**src/rtl/corr_seq_ctrl_pkg.sv**
```systemverilog
// Shared types and sizing helpers for the correlator pair sequencer.
package corr_seq_ctrl_pkg;

  localparam int unsigned DEF_NUM_PAIRS = 4;
  localparam int unsigned DEF_LEN_W     = 16;
  localparam int unsigned DATA_W        = 32;

  typedef enum logic [2:0] {
    ST_IDLE,
    ST_WAIT,
    ST_RUN,
    ST_GAP,
    ST_DONE
  } state_t;

  // Index width for a pair count; a single pair still needs one bit.
  function automatic int unsigned idx_w(input int unsigned n);
    return (n > 1) ? $clog2(n) : 1;
  endfunction

endpackage

```
**src/rtl/corr_seq_ctrl_pipeline_stage.sv**
```systemverilog
// Single register stage with asynchronous active-low clear.
module corr_seq_ctrl_pipeline_stage #(
  parameter int unsigned WIDTH = 1
) (
  input  logic             i_clk,
  input  logic             i_resetn,
  input  logic [WIDTH-1:0] i_d,
  output logic [WIDTH-1:0] o_q
);

  always_ff @(posedge i_clk or negedge i_resetn) begin
    if (!i_resetn) o_q <= '0;
    else           o_q <= i_d;
  end

endmodule

```
**src/rtl/corr_seq_ctrl.sv**
```systemverilog
// Sequences NUM_PAIRS product blocks through an external accumulator and
// forwards each pair's sum on a valid/ready result stream.
module corr_seq_ctrl
  import corr_seq_ctrl_pkg::*;
#(
  parameter int unsigned NUM_PAIRS = DEF_NUM_PAIRS,
  parameter int unsigned LEN_W     = DEF_LEN_W
) (
  input  logic                         i_clk,
  input  logic                         i_resetn,
  input  logic                         i_start,
  input  logic [LEN_W-1:0]             i_len,
  input  logic [DATA_W-1:0]            i_data,
  input  logic                         i_valid,
  output logic                         o_ready,
  output logic [DATA_W-1:0]            o_acc_data,
  output logic                         o_acc_valid,
  output logic                         o_acc_last,
  input  logic [DATA_W-1:0]            i_acc_result,
  input  logic                         i_acc_valid,
  output logic [DATA_W-1:0]            o_res_data,
  output logic [idx_w(NUM_PAIRS)-1:0]  o_res_idx,
  output logic                         o_res_valid,
  input  logic                         i_res_ready,
  output logic                         o_busy,
  output logic                         o_done,
  output logic                         o_err
);

  localparam int unsigned IDX_W = idx_w(NUM_PAIRS);

  state_t             state_q, state_d;
  logic               start_q;
  logic [LEN_W-1:0]   len_q;
  logic [LEN_W-1:0]   cnt_q;
  logic [IDX_W-1:0]   pair_q;
  logic [DATA_W-1:0]  res_data_q;
  logic [IDX_W-1:0]   res_idx_q;
  logic               res_valid_q;
  logic               err_q;
  logic               slot_free;
  logic               beat_last;
  logic               pair_last;

  corr_seq_ctrl_pipeline_stage #(
    .WIDTH (1)
  ) u_start_stage (
    .i_clk    (i_clk),
    .i_resetn (i_resetn),
    .i_d      (i_start),
    .o_q      (start_q)
  );

  assign slot_free = !res_valid_q || i_res_ready;
  assign beat_last = i_valid && (cnt_q == len_q - LEN_W'(1));
  assign pair_last = (pair_q == IDX_W'(NUM_PAIRS - 1));

  always_ff @(posedge i_clk or negedge i_resetn) begin
    if (!i_resetn) state_q <= ST_IDLE;
    else           state_q <= state_d;
  end

  always_comb begin
    state_d = state_q;
    case (state_q)
      ST_IDLE: if (start_q)   state_d = ST_WAIT;
      ST_WAIT: if (slot_free) state_d = ST_RUN;
      ST_RUN:  if (beat_last) state_d = ST_GAP;
      ST_GAP:  state_d = pair_last ? ST_DONE : ST_WAIT;
      ST_DONE: if (slot_free) state_d = ST_IDLE;
      default: state_d = ST_IDLE;
    endcase
  end

  always_comb begin
    o_busy      = (state_q != ST_IDLE);
    o_ready     = (state_q == ST_RUN);
    o_acc_valid = (state_q == ST_RUN) && i_valid;
    o_acc_data  = (state_q == ST_RUN) ? i_data : '0;
    o_acc_last  = (state_q == ST_RUN) && beat_last;
    o_done      = (state_q == ST_DONE) && slot_free;
  end

  // Beat and pair counters; a dropped beat mid-block restarts the same pair
  // because the accumulator has already cleared its partial sum.
  always_ff @(posedge i_clk or negedge i_resetn) begin
    if (!i_resetn) begin
      len_q  <= '0;
      cnt_q  <= '0;
      pair_q <= '0;
      err_q  <= 1'b0;
    end else begin
      case (state_q)
        ST_IDLE: begin
          if (start_q) begin
            len_q  <= (i_len == '0) ? LEN_W'(1) : i_len;
            cnt_q  <= '0;
            pair_q <= '0;
            err_q  <= 1'b0;
          end
        end
        ST_RUN: begin
          if (i_valid) begin
            cnt_q <= beat_last ? '0 : cnt_q + LEN_W'(1);
          end else if (cnt_q != '0) begin
            cnt_q <= '0;
            err_q <= 1'b1;
          end
        end
        ST_GAP: begin
          if (!i_acc_valid) err_q  <= 1'b1;
          if (!pair_last)   pair_q <= pair_q + IDX_W'(1);
        end
        default: ;
      endcase
    end
  end

  always_ff @(posedge i_clk or negedge i_resetn) begin
    if (!i_resetn) begin
      res_data_q  <= '0;
      res_idx_q   <= '0;
      res_valid_q <= 1'b0;
    end else if ((state_q == ST_GAP) && i_acc_valid) begin
      res_data_q  <= i_acc_result;
      res_idx_q   <= pair_q;
      res_valid_q <= 1'b1;
    end else if (i_res_ready) begin
      res_valid_q <= 1'b0;
    end
  end

  assign o_res_data  = res_data_q;
  assign o_res_idx   = res_idx_q;
  assign o_res_valid = res_valid_q;
  assign o_err       = err_q;

endmodule

```
**config.mk**
```make
export PLATFORM = ihp-sg13g2
export DESIGN_NAME = corr_seq_ctrl
export DESIGN_NICKNAME = d
export VERILOG_FILES = /design/src/rtl/corr_seq_ctrl_pkg.sv /design/src/rtl/corr_seq_ctrl_pipeline_stage.sv /design/src/rtl/corr_seq_ctrl.sv
export SDC_FILE = /design/constraint.sdc
export NUM_CORES = 1
export LEC_CHECK = 0
export BUFFER_PORTS_ARGS = -buffer_cell sg13g2_buf_1
export CAP_MARGIN = 20
export CORE_MARGIN = 20
export CORE_UTILIZATION = 51
export DETAILED_ROUTE_END_ITERATION = 6
export PLACE_DENSITY = 0.92
export REMOVE_ABC_BUFFERS = 1
export SETUP_SLACK_MARGIN = 0.02
export SLEW_MARGIN = 20
export SYNTH_ARGS = -nofsm -noshare
export SYNTH_HDL_FRONTEND = slang
export SYNTH_SLANG_ARGS = --single-unit
```
**constraint.sdc**
```tcl
create_clock -name i_clk -period 2.31 [get_ports i_clk]
set_clock_uncertainty 0.15 [all_clocks]
set_input_delay 0.231 -clock i_clk [delete_from_list [all_inputs] [get_ports i_clk]]
set_output_delay 0.231 -clock i_clk [all_outputs]
set_load 0.01 [all_outputs]
```
==> results of run 1 <==
## what timing repair did
item                                    in CTS  in global routing
hold buffers                                49                  0
setup buffers                                0                  1
resized for setup                            0                  0
endpoints found under the hold margin       49                  0
endpoints found under the setup margin       0                  9
## how the worst min path moves through the flow
| stage | cells past startpoint | to | startpoint | slack [ps] |
|---|---|---|---|---|
| after global placement | 2 | o_err$_DFFE_PN0P_ | o_err$_DFFE_PN0P_ | 130 |
| after CTS | 3 | o_res_valid$_DFFE_PN0P_ | i_res_ready | 30 |
| after detailed placement | 2 | o_err$_DFFE_PN0P_ | o_err$_DFFE_PN0P_ | 130 |
| after floorplan | 0 | u_start_stage.o_q$_DFF_PN0_ | i_start | 110 |
| after global routing | 3 | o_res_valid$_DFFE_PN0P_ | i_res_ready | 40 |
| final | 3 | o_res_valid$_DFFE_PN0P_ | i_res_ready | 40 |
## area by class of cell
class	instances	area, um2
inverters	11	59.9
clock inverters	6	32.7
flip-flops and latches	74	3630
clock buffers	17	392
repair buffers	238	2180
multi-input cells	271	3170
fillers	526	3930
## placed cells by master (no fill, tap or decap), types with 11 or more instances in the layout
master	Yosys	final
sg13g2_nor4_1	11	11
sg13g2_o21ai_1	17	17
sg13g2_mux2_1	53	53
sg13g2_xor2_1	13	13
sg13g2_nor2_1	28	28
sg13g2_dfrbpq_1	74	74
sg13g2_xnor2_1	12	12
sg13g2_buf_1	18	186
sg13g2_and2_1	39	39
sg13g2_inv_1	11	17
sg13g2_dlygate4sd3_1	0	49
sg13g2_nand2_1	20	20
sg13g2_buf_8	2	16
sg13g2_nor3_1	11	11
## registers in the layout (all words and copies together) (netlist names)
signal,count
o_res_idx,2
len_q,16
o_err,1
u_start_stage.o_q,1
state_q,3
cnt_q,16
pair_q,2
o_res_valid,1
o_res_data,32
## cell families after synthesis
logic type	after synthesis	share of synthesized area, %
simple gates	164	21.7
flops	74	50.7
mux	53	13.4
buf+inv	43	5.00
compound gates	29	4.08
xor+xnor	25	5.07
## power breakdown
group | total [mW] | internal, mW | switching (mW)
combinational | 1.59 | 0.786 | 0.804
sequential | 2.71 | 2.43 | 0.287
clock | 0.898 | 0.530 | 0.369
total | 5.20 | 3.74 | 1.46
## layer usage
metal	track usage [%]	wire length, um	up-vias
Metal1	-	-	1839
Metal2	28.6	10000	1801
Metal3	13.7	7420	260
Metal4	1.24	1900	2
Metal5	0	7	-
## worst max-delay path: cells and delay by family (launching register included)
kind,cells,cell delay [ps]
AND/OR/NAND/NOR,5,880
multiplexers,1,210
buffers and inverters,1,100
flip-flops,1,230
==> out/results.md, run 1 <==
| Group | Parameter | This run |
| --- | --- | --- |
| grt | Overall fraction of global-route tracks in use | 10.4% |
| synth | FF+latch count, synth | 74 |
| worst setup path | Critical Path Most Common Cell | sg13g2_nor4_1 |
| die | Core region area | 13400 um2 |
| timing | Total count of max-transition violations in the final report | 0 |
| timing | Final setup violating endpoints | 0 |
| worst setup path | Crit path from | len_q[1]$_DFFE_PN0P_ |
| synth | Most frequently used cell type in the post-synthesis netlist | sg13g2_dfrbpq_1 |
| placement | Routability congestion estimate | 0.639 |
| timing | Worst slew margin relative to its limit | 87.8% |
| routing | Count of antenna-violating nets left after detailed routing | 0 |
| timing | Setup_tns | 0 ps |
| placement | Pre-CTS setup slack | 203 ps |
| die | Die W | 158 um |
| status | Run status | complete, but fails checks |
| synth | Average cell area after synthesis | 18.4 um2 |
| finish | Fin util | 70.7% |
| routing | Drt initial violations | 337 |
| routing | Total number of vias | 3902 |
| finish | Number of nets at the end of the flow | 699 |
| timing | Final worst slack | 173 ps |
| clocking | Number of clock buffers inserted by TritonCTS | 17 |
| placement | DP HPWL | 13.4 mm |
| power and ir drop | Static leakage | 333 nW |
| clocking | Clock tree from TritonCTS | done |
| worst setup path | Capturing element of the worst setup path | o_acc_last |
| finish | Area growth syn-to-layout | 32.3% |
| die | Starting Density | 53.4% |
| grt | Gr ovfl total | 0 |
| worst setup path | Start-to-end type of the worst setup path | reg2out |
| finish | Antenna diodes | 0 |
| clocking | Clk slew on worst S/H paths | 30 ps |
| placement | Placed inst area | 8220 um2 |
| worst setup path | CP max stage delay | 280 ps |
| worst setup path | Reg2reg end | cnt_q[8]$_DFFE_PN0P_ |
| synth | Portion of the post-synthesis area used by sequential elements | 50.7% |
| synth | Number of cells produced by synthesis | 388 |
| die | I/O pin count | 159 |
| finish | Final cell count without fillers | 617 |
| timing | Maximum clock rate | 0.468 GHz |
| routing | Via density | 6.32 |
| status | Violated checks | max-fanout violations |
| worst setup path | Required time worst endpoint | 1930 ps |
| clocking | Buffers from clock root to sink, at most | 2 |
| die | Height of the die | 158 um |
| synth | Netlist Area Pre-Place | 7150 um2 |
| synth | Most used flip-flop cell after synthesis | sg13g2_dfrbpq_1 |
| power and ir drop | Sum of internal, switching and leakage power | 5.20 mW |
| synth | Cell variety after synth | 31 |
| timing | Max-fanout violation count | 1 |
| placement | Placed Cells incl. Taps | 544 |
| clocking | H-tree depth | 4 |
| synth | Top cells by instance count after synthesis | 74 x sg13g2_dfrbpq_1, 53 x sg13g2_mux2_1, 39 x sg13g2_and2_1 |
| worst setup path | Flop-to-flop setup slack | 210 ps |
| worst setup path | Category of the worst setup path launch point | flop |
| worst setup path | Critical path cell sequence | or4_1 -> nor4_1 -> mux2_1 -> nor4_1 -> and4_1 -> and2_1 -> buf_1 |
| clocking | CTS sink count | 74 |
| grt | First-pass GRT wire length | 28.9 mm |
| timing | Tmin final | 2140 ps |
| worst setup path | Data arrival at the endpoint of the critical path | 1760 ps |
| synth | Area contributors post-synth | sg13g2_dfrbpq_1 51%, sg13g2_mux2_1 13%, sg13g2_and2_1 4.9%, sg13g2_nor2_1 2.8%, sg13g2_xor2_1 2.6% |
| worst setup path | Maximum fanout along the worst path | 5 |
| power and ir drop | VDD IR-drop max | 6970 uV |
| routing | Routed WL per cell | 31.3 um |
| die | Row cnt | 30 |
| finish | Fraction of final layout cells sized beyond drive strength 1 | 3.89% |
| grt | Pin count of the biggest net entering global routing | 17 |
| clocking | Clk root buf | sg13g2_buf_4 |
| synth | Largest area contributor in the synthesized netlist | sg13g2_dfrbpq_1 |
| grt | Via count of the first global-routing pass | 3804 |
| power and ir drop | Total power divided by cell area | 550 nW/um2 |
| placement | IO buf count | 158 |
| worst setup path | Crit-path slowest cell | sg13g2_or4_1 |
| routing | DR DRC count | 0 |
| timing | Unrepaired setup endpoints after global routing | no |
| routing | Number of search-and-repair iterations in the first detailed-routing pass | 5 |
| die | Die area | 25100 um2 |
| routing | Routed wire length | 19.3 mm |
| synth | Post-synth top area share | 50.7% |
| finish | Post-route design area | 9460 um2 |
| grt | Number of antenna violations at the first check in global routing | 0 |
| timing | Part of the cycle the worst path needs | 92.5% |
| flow run | Count of max-cap constraint violations | 0 |
| clocking | Clock latency at the later pin of the worst-skew pair | 330 ps |
| worst setup path | Worst r2r path cells | 8 |
| min path | Type of the worst min-delay path | in2reg |
| worst setup path | Endpoint type of the worst setup path | primary output |
| timing | Count of endpoints failing hold in the final timing report | 0 |
| synth | Total of warnings raised by yosys | 1 |
| worst setup path | Beginning of the worst register-to-register path | len_q[1]$_DFFE_PN0P_ |
| timing | Slew at the pin closest to its max-slew limit | 306 ps |
| die | Tapcell Cnt | 0 |
| timing | Worst hold slack after final layout | 41.1 ps |
No activity file was read; power rests on OpenSTA's default activity.
==> run 2, diff against run 1 <==
--- a/config.mk
+++ b/config.mk
@@ -11,6 +11,7 @@
 export CORE_UTILIZATION = 51
 export DETAILED_ROUTE_END_ITERATION = 6
 export PLACE_DENSITY = 0.92
+export RECOVER_POWER = 100
 export REMOVE_ABC_BUFFERS = 1
 export SETUP_SLACK_MARGIN = 0.02
 export SLEW_MARGIN = 20
==> out/results.md, run 2 (same netlist as run 1, synthesis figures left out) <==
| Group | Parameter | This run |
| --- | --- | --- |
| routing | DR DRC count | 0 |
| clocking | Clock tree from TritonCTS | done |
| worst setup path | Category of the worst setup path launch point | flop |
| timing | Tmin final | 2140 ps |
| clocking | CTS sink count | 74 |
| placement | Routability congestion estimate | 0.639 |
| worst setup path | Data arrival at the endpoint of the critical path | 1750 ps |
| grt | Pin count of the biggest net entering global routing | 17 |
| routing | Detailed-routed wire length on Metal4 | 1.77 mm |
| timing | Max-fanout violation count | 1 |
| routing | Post-route Metal2 wirelength | 10.1 mm |
| routing | Number of search-and-repair iterations in the first detailed-routing pass | 4 |
| clocking | H-tree depth | 4 |
| routing | Routed WL per cell | 31.3 um |
| status | Violated checks | max-fanout violations |
| finish | Fin util | 70.6% |
| die | I/O pin count | 159 |
| grt | Via count of the first global-routing pass | 3804 |
| grt | Overall fraction of global-route tracks in use | 10.4% |
| finish | Area growth syn-to-layout | 32.3% |
| grt | Number of antenna violations at the first check in global routing | 0 |
| clocking | Clk root buf | sg13g2_buf_4 |
| worst setup path | Critical path cell sequence | or4_1 -> nor4_1 -> mux2_1 -> nor4_1 -> and4_1 -> and2_1 -> buf_1 |
| clocking | Quantity of gates resized following cts | 0 |
| worst setup path | Required time worst endpoint | 1930 ps |
| routing | Count of antenna-violating nets left after detailed routing | 0 |
| power and ir drop | Total power divided by cell area | 550 nW/um2 |
| timing | Setup_tns | 0 ps |
| die | Core region area | 13400 um2 |
| finish | FILL cells | 526 |
| status | Run status | complete, but fails checks |
| finish | Number of nets at the end of the flow | 699 |
| clocking | Buffers from clock root to sink, at most | 2 |
| clocking | Clock latency at the later pin of the worst-skew pair | 330 ps |
| grt | Gr ovfl total | 0 |
| die | Die area | 25100 um2 |
| placement | DP HPWL | 13.4 mm |
| die | Starting Density | 53.4% |
| routing | Routed wire length | 19.3 mm |
| finish | Number of flip-flops under the largest register name | 32 |
| timing | Total count of max-transition violations in the final report | 0 |
| flow run | Count of max-cap constraint violations | 0 |
| worst setup path | Endpoint type of the worst setup path | primary output |
| finish | Most frequent standard cell in the layout excluding fill and tap cells | sg13g2_buf_1 |
| die | Tapcell Cnt | 0 |
| power and ir drop | Static leakage | 333 nW |
| timing | Maximum clock rate | 0.468 GHz |
| worst setup path | Maximum fanout along the worst path | 5 |
| timing | Unrepaired setup endpoints after global routing | no |
| routing | Total number of vias | 3897 |
| timing | Final worst slack | 174 ps |
| timing | Worst slew margin relative to its limit | 88.1% |
| worst setup path | CP max stage delay | 280 ps |
| min path | Source of the worst hold timing path | i_res_ready |
| finish | Most used cells in the layout excluding fill and tap cells | 188 x sg13g2_buf_1, 74 x sg13g2_dfrbpq_1, 53 x sg13g2_mux2_1 |
| routing | Routed length on Metal3 | 7.40 mm |
| worst setup path | Beginning of the worst register-to-register path | len_q[1]$_DFFE_PN0P_ |
| worst setup path | Crit-path slowest cell | sg13g2_or4_1 |
| clocking | Clk slew on worst S/H paths | 30 ps |
| timing | Part of the cycle the worst path needs | 92.5% |
| die | Die W | 158 um |
| routing | Via density | 6.32 |
| worst setup path | Start-to-end type of the worst setup path | reg2out |
| clocking | Number of clock buffers inserted by TritonCTS | 17 |
| routing | Drt initial violations | 339 |
| finish | Antenna diodes | 0 |
| placement | Pre-CTS setup slack | 203 ps |
| min path | Type of the worst min-delay path | in2reg |
| grt | First-pass GRT wire length | 28.9 mm |
| die | Height of the die | 158 um |
| placement | IO buf count | 158 |
| worst setup path | Critical Path Most Common Cell | sg13g2_nor4_1 |
| finish | Fraction of final layout cells sized beyond drive strength 1 | 3.57% |
| worst setup path | Crit path from | len_q[1]$_DFFE_PN0P_ |
| die | Row cnt | 30 |
| timing | Count of endpoints failing hold in the final timing report | 0 |
| timing | Final setup violating endpoints | 0 |
| power and ir drop | VDD IR-drop max | 6970 uV |
| timing | Slew at the pin closest to its max-slew limit | 298 ps |
run 2: cell count changes in the layout (fill, tap and decap cells not counted):
cell          previous run  this run
sg13g2_buf_2             2         0
sg13g2_buf_1           186       188
run 2: critical path, delay by kind of cell, from the launching register on:
family	cells	cell delay (ps)
muxes	1	210
buffers and inverters	1	100
DFF	1	230
and+or+nand+nor	5	880
run 2: final timing paths:
| check | to | slack [ps] | cells past startpoint |
|---|---|---|---|
| hold reg to reg | o_err$_DFFE_PN0P_ | 140 | 2 |
| max in group asynchronous | o_res_data[4]$_DFFE_PN0P_ | 1110 | 4 |
| min in group asynchronous | pair_q[1]$_DFFE_PN0P_ | 70 | 1 |
| setup / recovery | o_acc_last | 170 | 7 |
| hold / removal | o_res_valid$_DFFE_PN0P_ | 40 | 3 |
| setup reg to reg | cnt_q[8]$_DFFE_PN0P_ | 220 | 8 |
run 2: per-layer routing:
| layer | vias up | GRT usage (%) | part of all wire [%] |
|---|---|---|---|
| Metal1 | 1838 | - | - |
| Metal2 | 1807 | 28.6 | 52 |
| Metal3 | 248 | 13.7 | 38 |
| Metal4 | 4 | 1.24 | 9.1 |
| Metal5 | - | 0 | 0.16 |
run 2: what timing repair did:
| item | 4_1_cts | 5_1_grt |
|---|---|---|
| endpoints found under the setup margin | 0 | 9 |
| endpoints found under the hold margin | 49 | 0 |
| setup buffers | 0 | 1 |
| hold buffers | 49 | 0 |
run 2: cell type report:
| type | instances | area (um2) | share of cell area [%] |
|---|---|---|---|
| Multi-Input combinational cell | 271 | 3170 | 33.5 |
| Timing Repair Buffer | 238 | 2180 | 23.0 |
| Clock buffer | 17 | 392 | 4.14 |
| Inverter | 11 | 59.9 | 0.633 |
| Sequential cell | 74 | 3630 | 38.3 |
| Clock inverter | 6 | 32.7 | 0.345 |
run 2: metrics by stage:
step                      hold slack [ps]  power (mW)  std cells  area [um2]
after floorplan                       113        3.59        356        6850
after global placement                128        4.10        544        8220
after detailed placement              134        4.19        544        8220
after CTS                            27.0        5.12        616        9450
after global routing                 37.2        5.44        617        9460
final                                43.0        5.20        617        9460
run 2: power breakdown:
part | internal (mW) | switching (mW)
Clock | 0.529 | 0.369
Combinational | 0.785 | 0.806
Sequential | 2.43 | 0.286
==> run 3, diff against run 2 <==
--- a/config.mk
+++ b/config.mk
@@ -7,12 +7,11 @@
 export LEC_CHECK = 0
 export BUFFER_PORTS_ARGS = -buffer_cell sg13g2_buf_1
 export CAP_MARGIN = 20
-export CORE_MARGIN = 20
+export CORE_MARGIN = 24
 export CORE_UTILIZATION = 51
 export DETAILED_ROUTE_END_ITERATION = 6
 export PLACE_DENSITY = 0.92
 export RECOVER_POWER = 100
-export REMOVE_ABC_BUFFERS = 1
 export SETUP_SLACK_MARGIN = 0.02
 export SLEW_MARGIN = 20
 export SYNTH_ARGS = -nofsm -noshare
==> out/results.md, run 3 (same netlist as run 1, synthesis figures left out) <==
| Group | Parameter | This run |
| --- | --- | --- |
| status | Run status | complete, but fails checks |
| status | Violated checks | max-fanout violations |
| min path | Type of the worst min-delay path | in2reg |
| clocking | Clk slew on worst S/H paths | 30 ps |
| placement | DP HPWL | 13.9 mm |
| placement | Routability congestion estimate | 0.643 |
| grt | Global routing Metal2 resource utilization | 24.3% |
| clocking | Quantity of gates resized following cts | 0 |
| power and ir drop | Total power divided by cell area | 546 nW/um2 |
| clocking | Clock latency at the later pin of the worst-skew pair | 330 ps |
| clocking | Clock tree from TritonCTS | done |
| finish | Most frequent standard cell in the layout excluding fill and tap cells | sg13g2_buf_1 |
| grt | Metal3 Resource Use GR | 12.9% |
| timing | Worst hold slack after final layout | 48.4 ps |
| clocking | Clk root buf | sg13g2_buf_4 |
| die | Die area | 27700 um2 |
| finish | Fraction of final layout cells sized beyond drive strength 1 | 3.58% |
| die | Tapcell Cnt | 0 |
| worst setup path | Crit-path slowest cell | sg13g2_or4_1 |
| grt | Overall fraction of global-route tracks in use | 9.09% |
| worst setup path | Data arrival at the endpoint of the critical path | 1710 ps |
| timing | Unrepaired setup endpoints after global routing | no |
| finish | Area growth syn-to-layout | 31.9% |
| clocking | Buffers from clock root to sink, at most | 2 |
| placement | IO buf count | 158 |
| worst setup path | Start-to-end type of the worst setup path | reg2out |
| grt | First-pass GRT wire length | 28.1 mm |
| worst setup path | Category of the worst setup path launch point | flop |
| grt | Gr ovfl total | 0 |
| routing | Routed wire length | 18.8 mm |
| routing | DR DRC count | 0 |
| grt | Busiest metal layer after global routing | Metal2 |
| power and ir drop | Static leakage | 330 nW |
| worst setup path | Endpoint type of the worst setup path | primary output |
| die | I/O pin count | 159 |
| finish | FILL cells | 542 |
| timing | Max-fanout violation count | 1 |
| die | Core region area | 13400 um2 |
| routing | Total number of vias | 3749 |
| flow run | Count of max-cap constraint violations | 0 |
| routing | Count of antenna-violating nets left after detailed routing | 0 |
| timing | Count of endpoints failing hold in the final timing report | 0 |
| clocking | CTS sink count | 74 |
| timing | Part of the cycle the worst path needs | 90.6% |
| timing | Tmin final | 2090 ps |
| clocking | H-tree depth | 4 |
| worst setup path | Critical path cell sequence | or4_1 -> nor4_1 -> mux2_1 -> nor4_1 -> and4_1 -> and2_1 -> buf_1 |
| timing | Final setup violating endpoints | 0 |
| routing | Drt initial violations | 290 |
| finish | Antenna diodes | 0 |
| worst setup path | Required time worst endpoint | 1930 ps |
| timing | Total count of max-transition violations in the final report | 0 |
| worst setup path | Critical Path Most Common Cell | sg13g2_nor4_1 |
| finish | Number of flip-flops under the largest register name | 32 |
| finish | Number of nets at the end of the flow | 696 |
| timing | Slew at the pin closest to its max-slew limit | 365 ps |
| worst setup path | Number of buffer and inverter stages on the critical path | 1 |
| worst setup path | CP max stage delay | 270 ps |
| worst setup path | Maximum fanout along the worst path | 5 |
| timing | Maximum clock rate | 0.478 GHz |
| routing | Routed WL per cell | 30.7 um |
| routing | Number of search-and-repair iterations in the first detailed-routing pass | 4 |
| placement | Placed Cells incl. Taps | 541 |
| grt | Number of antenna violations at the first check in global routing | 0 |
| timing | Setup_tns | 0 ps |
| die | Die W | 166 um |
| power and ir drop | VDD IR-drop max | 6340 uV |
| grt | Via count of the first global-routing pass | 3672 |
| die | Height of the die | 166 um |
| synth | Synth Net Count | 474 |
| worst setup path | Kind of cell adding the most delay to the critical path | simple AND/OR/NAND/NOR gates |
| routing | Via density | 6.11 |
| clocking | Number of clock buffers inserted by TritonCTS | 17 |
| grt | Pin count of the biggest net entering global routing | 17 |
| grt | Metal4 track utilization from global routing | 0.495% |
| die | Row cnt | 30 |
| power and ir drop | Sum of internal, switching and leakage power | 5.15 mW |
| finish | Final cell count without fillers | 614 |
| finish | Most used cells in the layout excluding fill and tap cells | 185 x sg13g2_buf_1, 74 x sg13g2_dfrbpq_1, 53 x sg13g2_mux2_1 |
| finish | Fin util | 70.5% |
| die | Starting Density | 53.4% |
| timing | Worst slew margin relative to its limit | 85.4% |
[run 3: cell types whose count changed in the layout (fill, tap and decap cells not counted), sizes merged]
cell  before  now
buf      206  203
[run 3: worst paths after layout]
path | start | end | slack [ps] | depth (start not counted)
max | len_q[1]$_DFFE_PN0P_ | o_acc_last | 220 | 7
min in group asynchronous | i_resetn | cnt_q[6]$_DFFE_PN0P_ | 90 | 1
min | i_res_ready | state_q[2]$_DFFE_PN0P_ | 50 | 4
max reg2reg | len_q[1]$_DFFE_PN0P_ | cnt_q[7]$_DFFE_PN0P_ | 260 | 8
max in group asynchronous | i_resetn | o_res_data[15]$_DFFE_PN0P_ | 1250 | 4
min reg2reg | o_err$_DFFE_PN0P_ | o_err$_DFFE_PN0P_ | 140 | 2
[run 3: report_power, final]
group          switching [mW]  internal, mW
combinational           0.780         0.781
clock                   0.343         0.528
sequential              0.286          2.43
total                    1.41          3.74
[run 3: final cells by class]
class                   instances  area, um2  area share [%]
clock buffers                  17        392            4.15
clock inverters                 6       32.7           0.346
inverters                      11       59.9           0.635
multi-input cells             271       3170            33.6
flip-flops and latches         74       3630            38.4
repair buffers                235       2160            22.9
[run 3: timing repair]
| item | 4_1_cts | 5_1_grt |
|---|---|---|
| setup buffers | 0 | 1 |
| hold endpoints to repair | 49 | 0 |
| setup endpoints to repair | 0 | 1 |
| hold buffers | 49 | 0 |
[run 3: metrics by stage]
| stage | worst slack (ps) | area (um2) |
|---|---|---|
| after floorplan | 703 | 7150 |
| after CTS | 119 | 9420 |
| after global routing | 61.9 | 9430 |
| after detailed placement | 235 | 8200 |
| after global placement | 356 | 8200 |
| final | 216 | 9430 |
[run 3: worst register-to-register path: cells and delay by family (launching register included)]
| family | cells | stage delay [ps] |
|---|---|---|
| buf+inv | 1 | 180 |
| flops | 1 | 230 |
| mux | 1 | 210 |
| simple gates | 4 | 850 |
| compound gates | 2 | 320 |
[run 3: routing by layer]
metal | routed length, um | vias up
Metal4 | 1450 | 0
Metal5 | 0 | -
Metal1 | - | 1831
Metal3 | 7590 | 186
Metal2 | 9810 | 1732
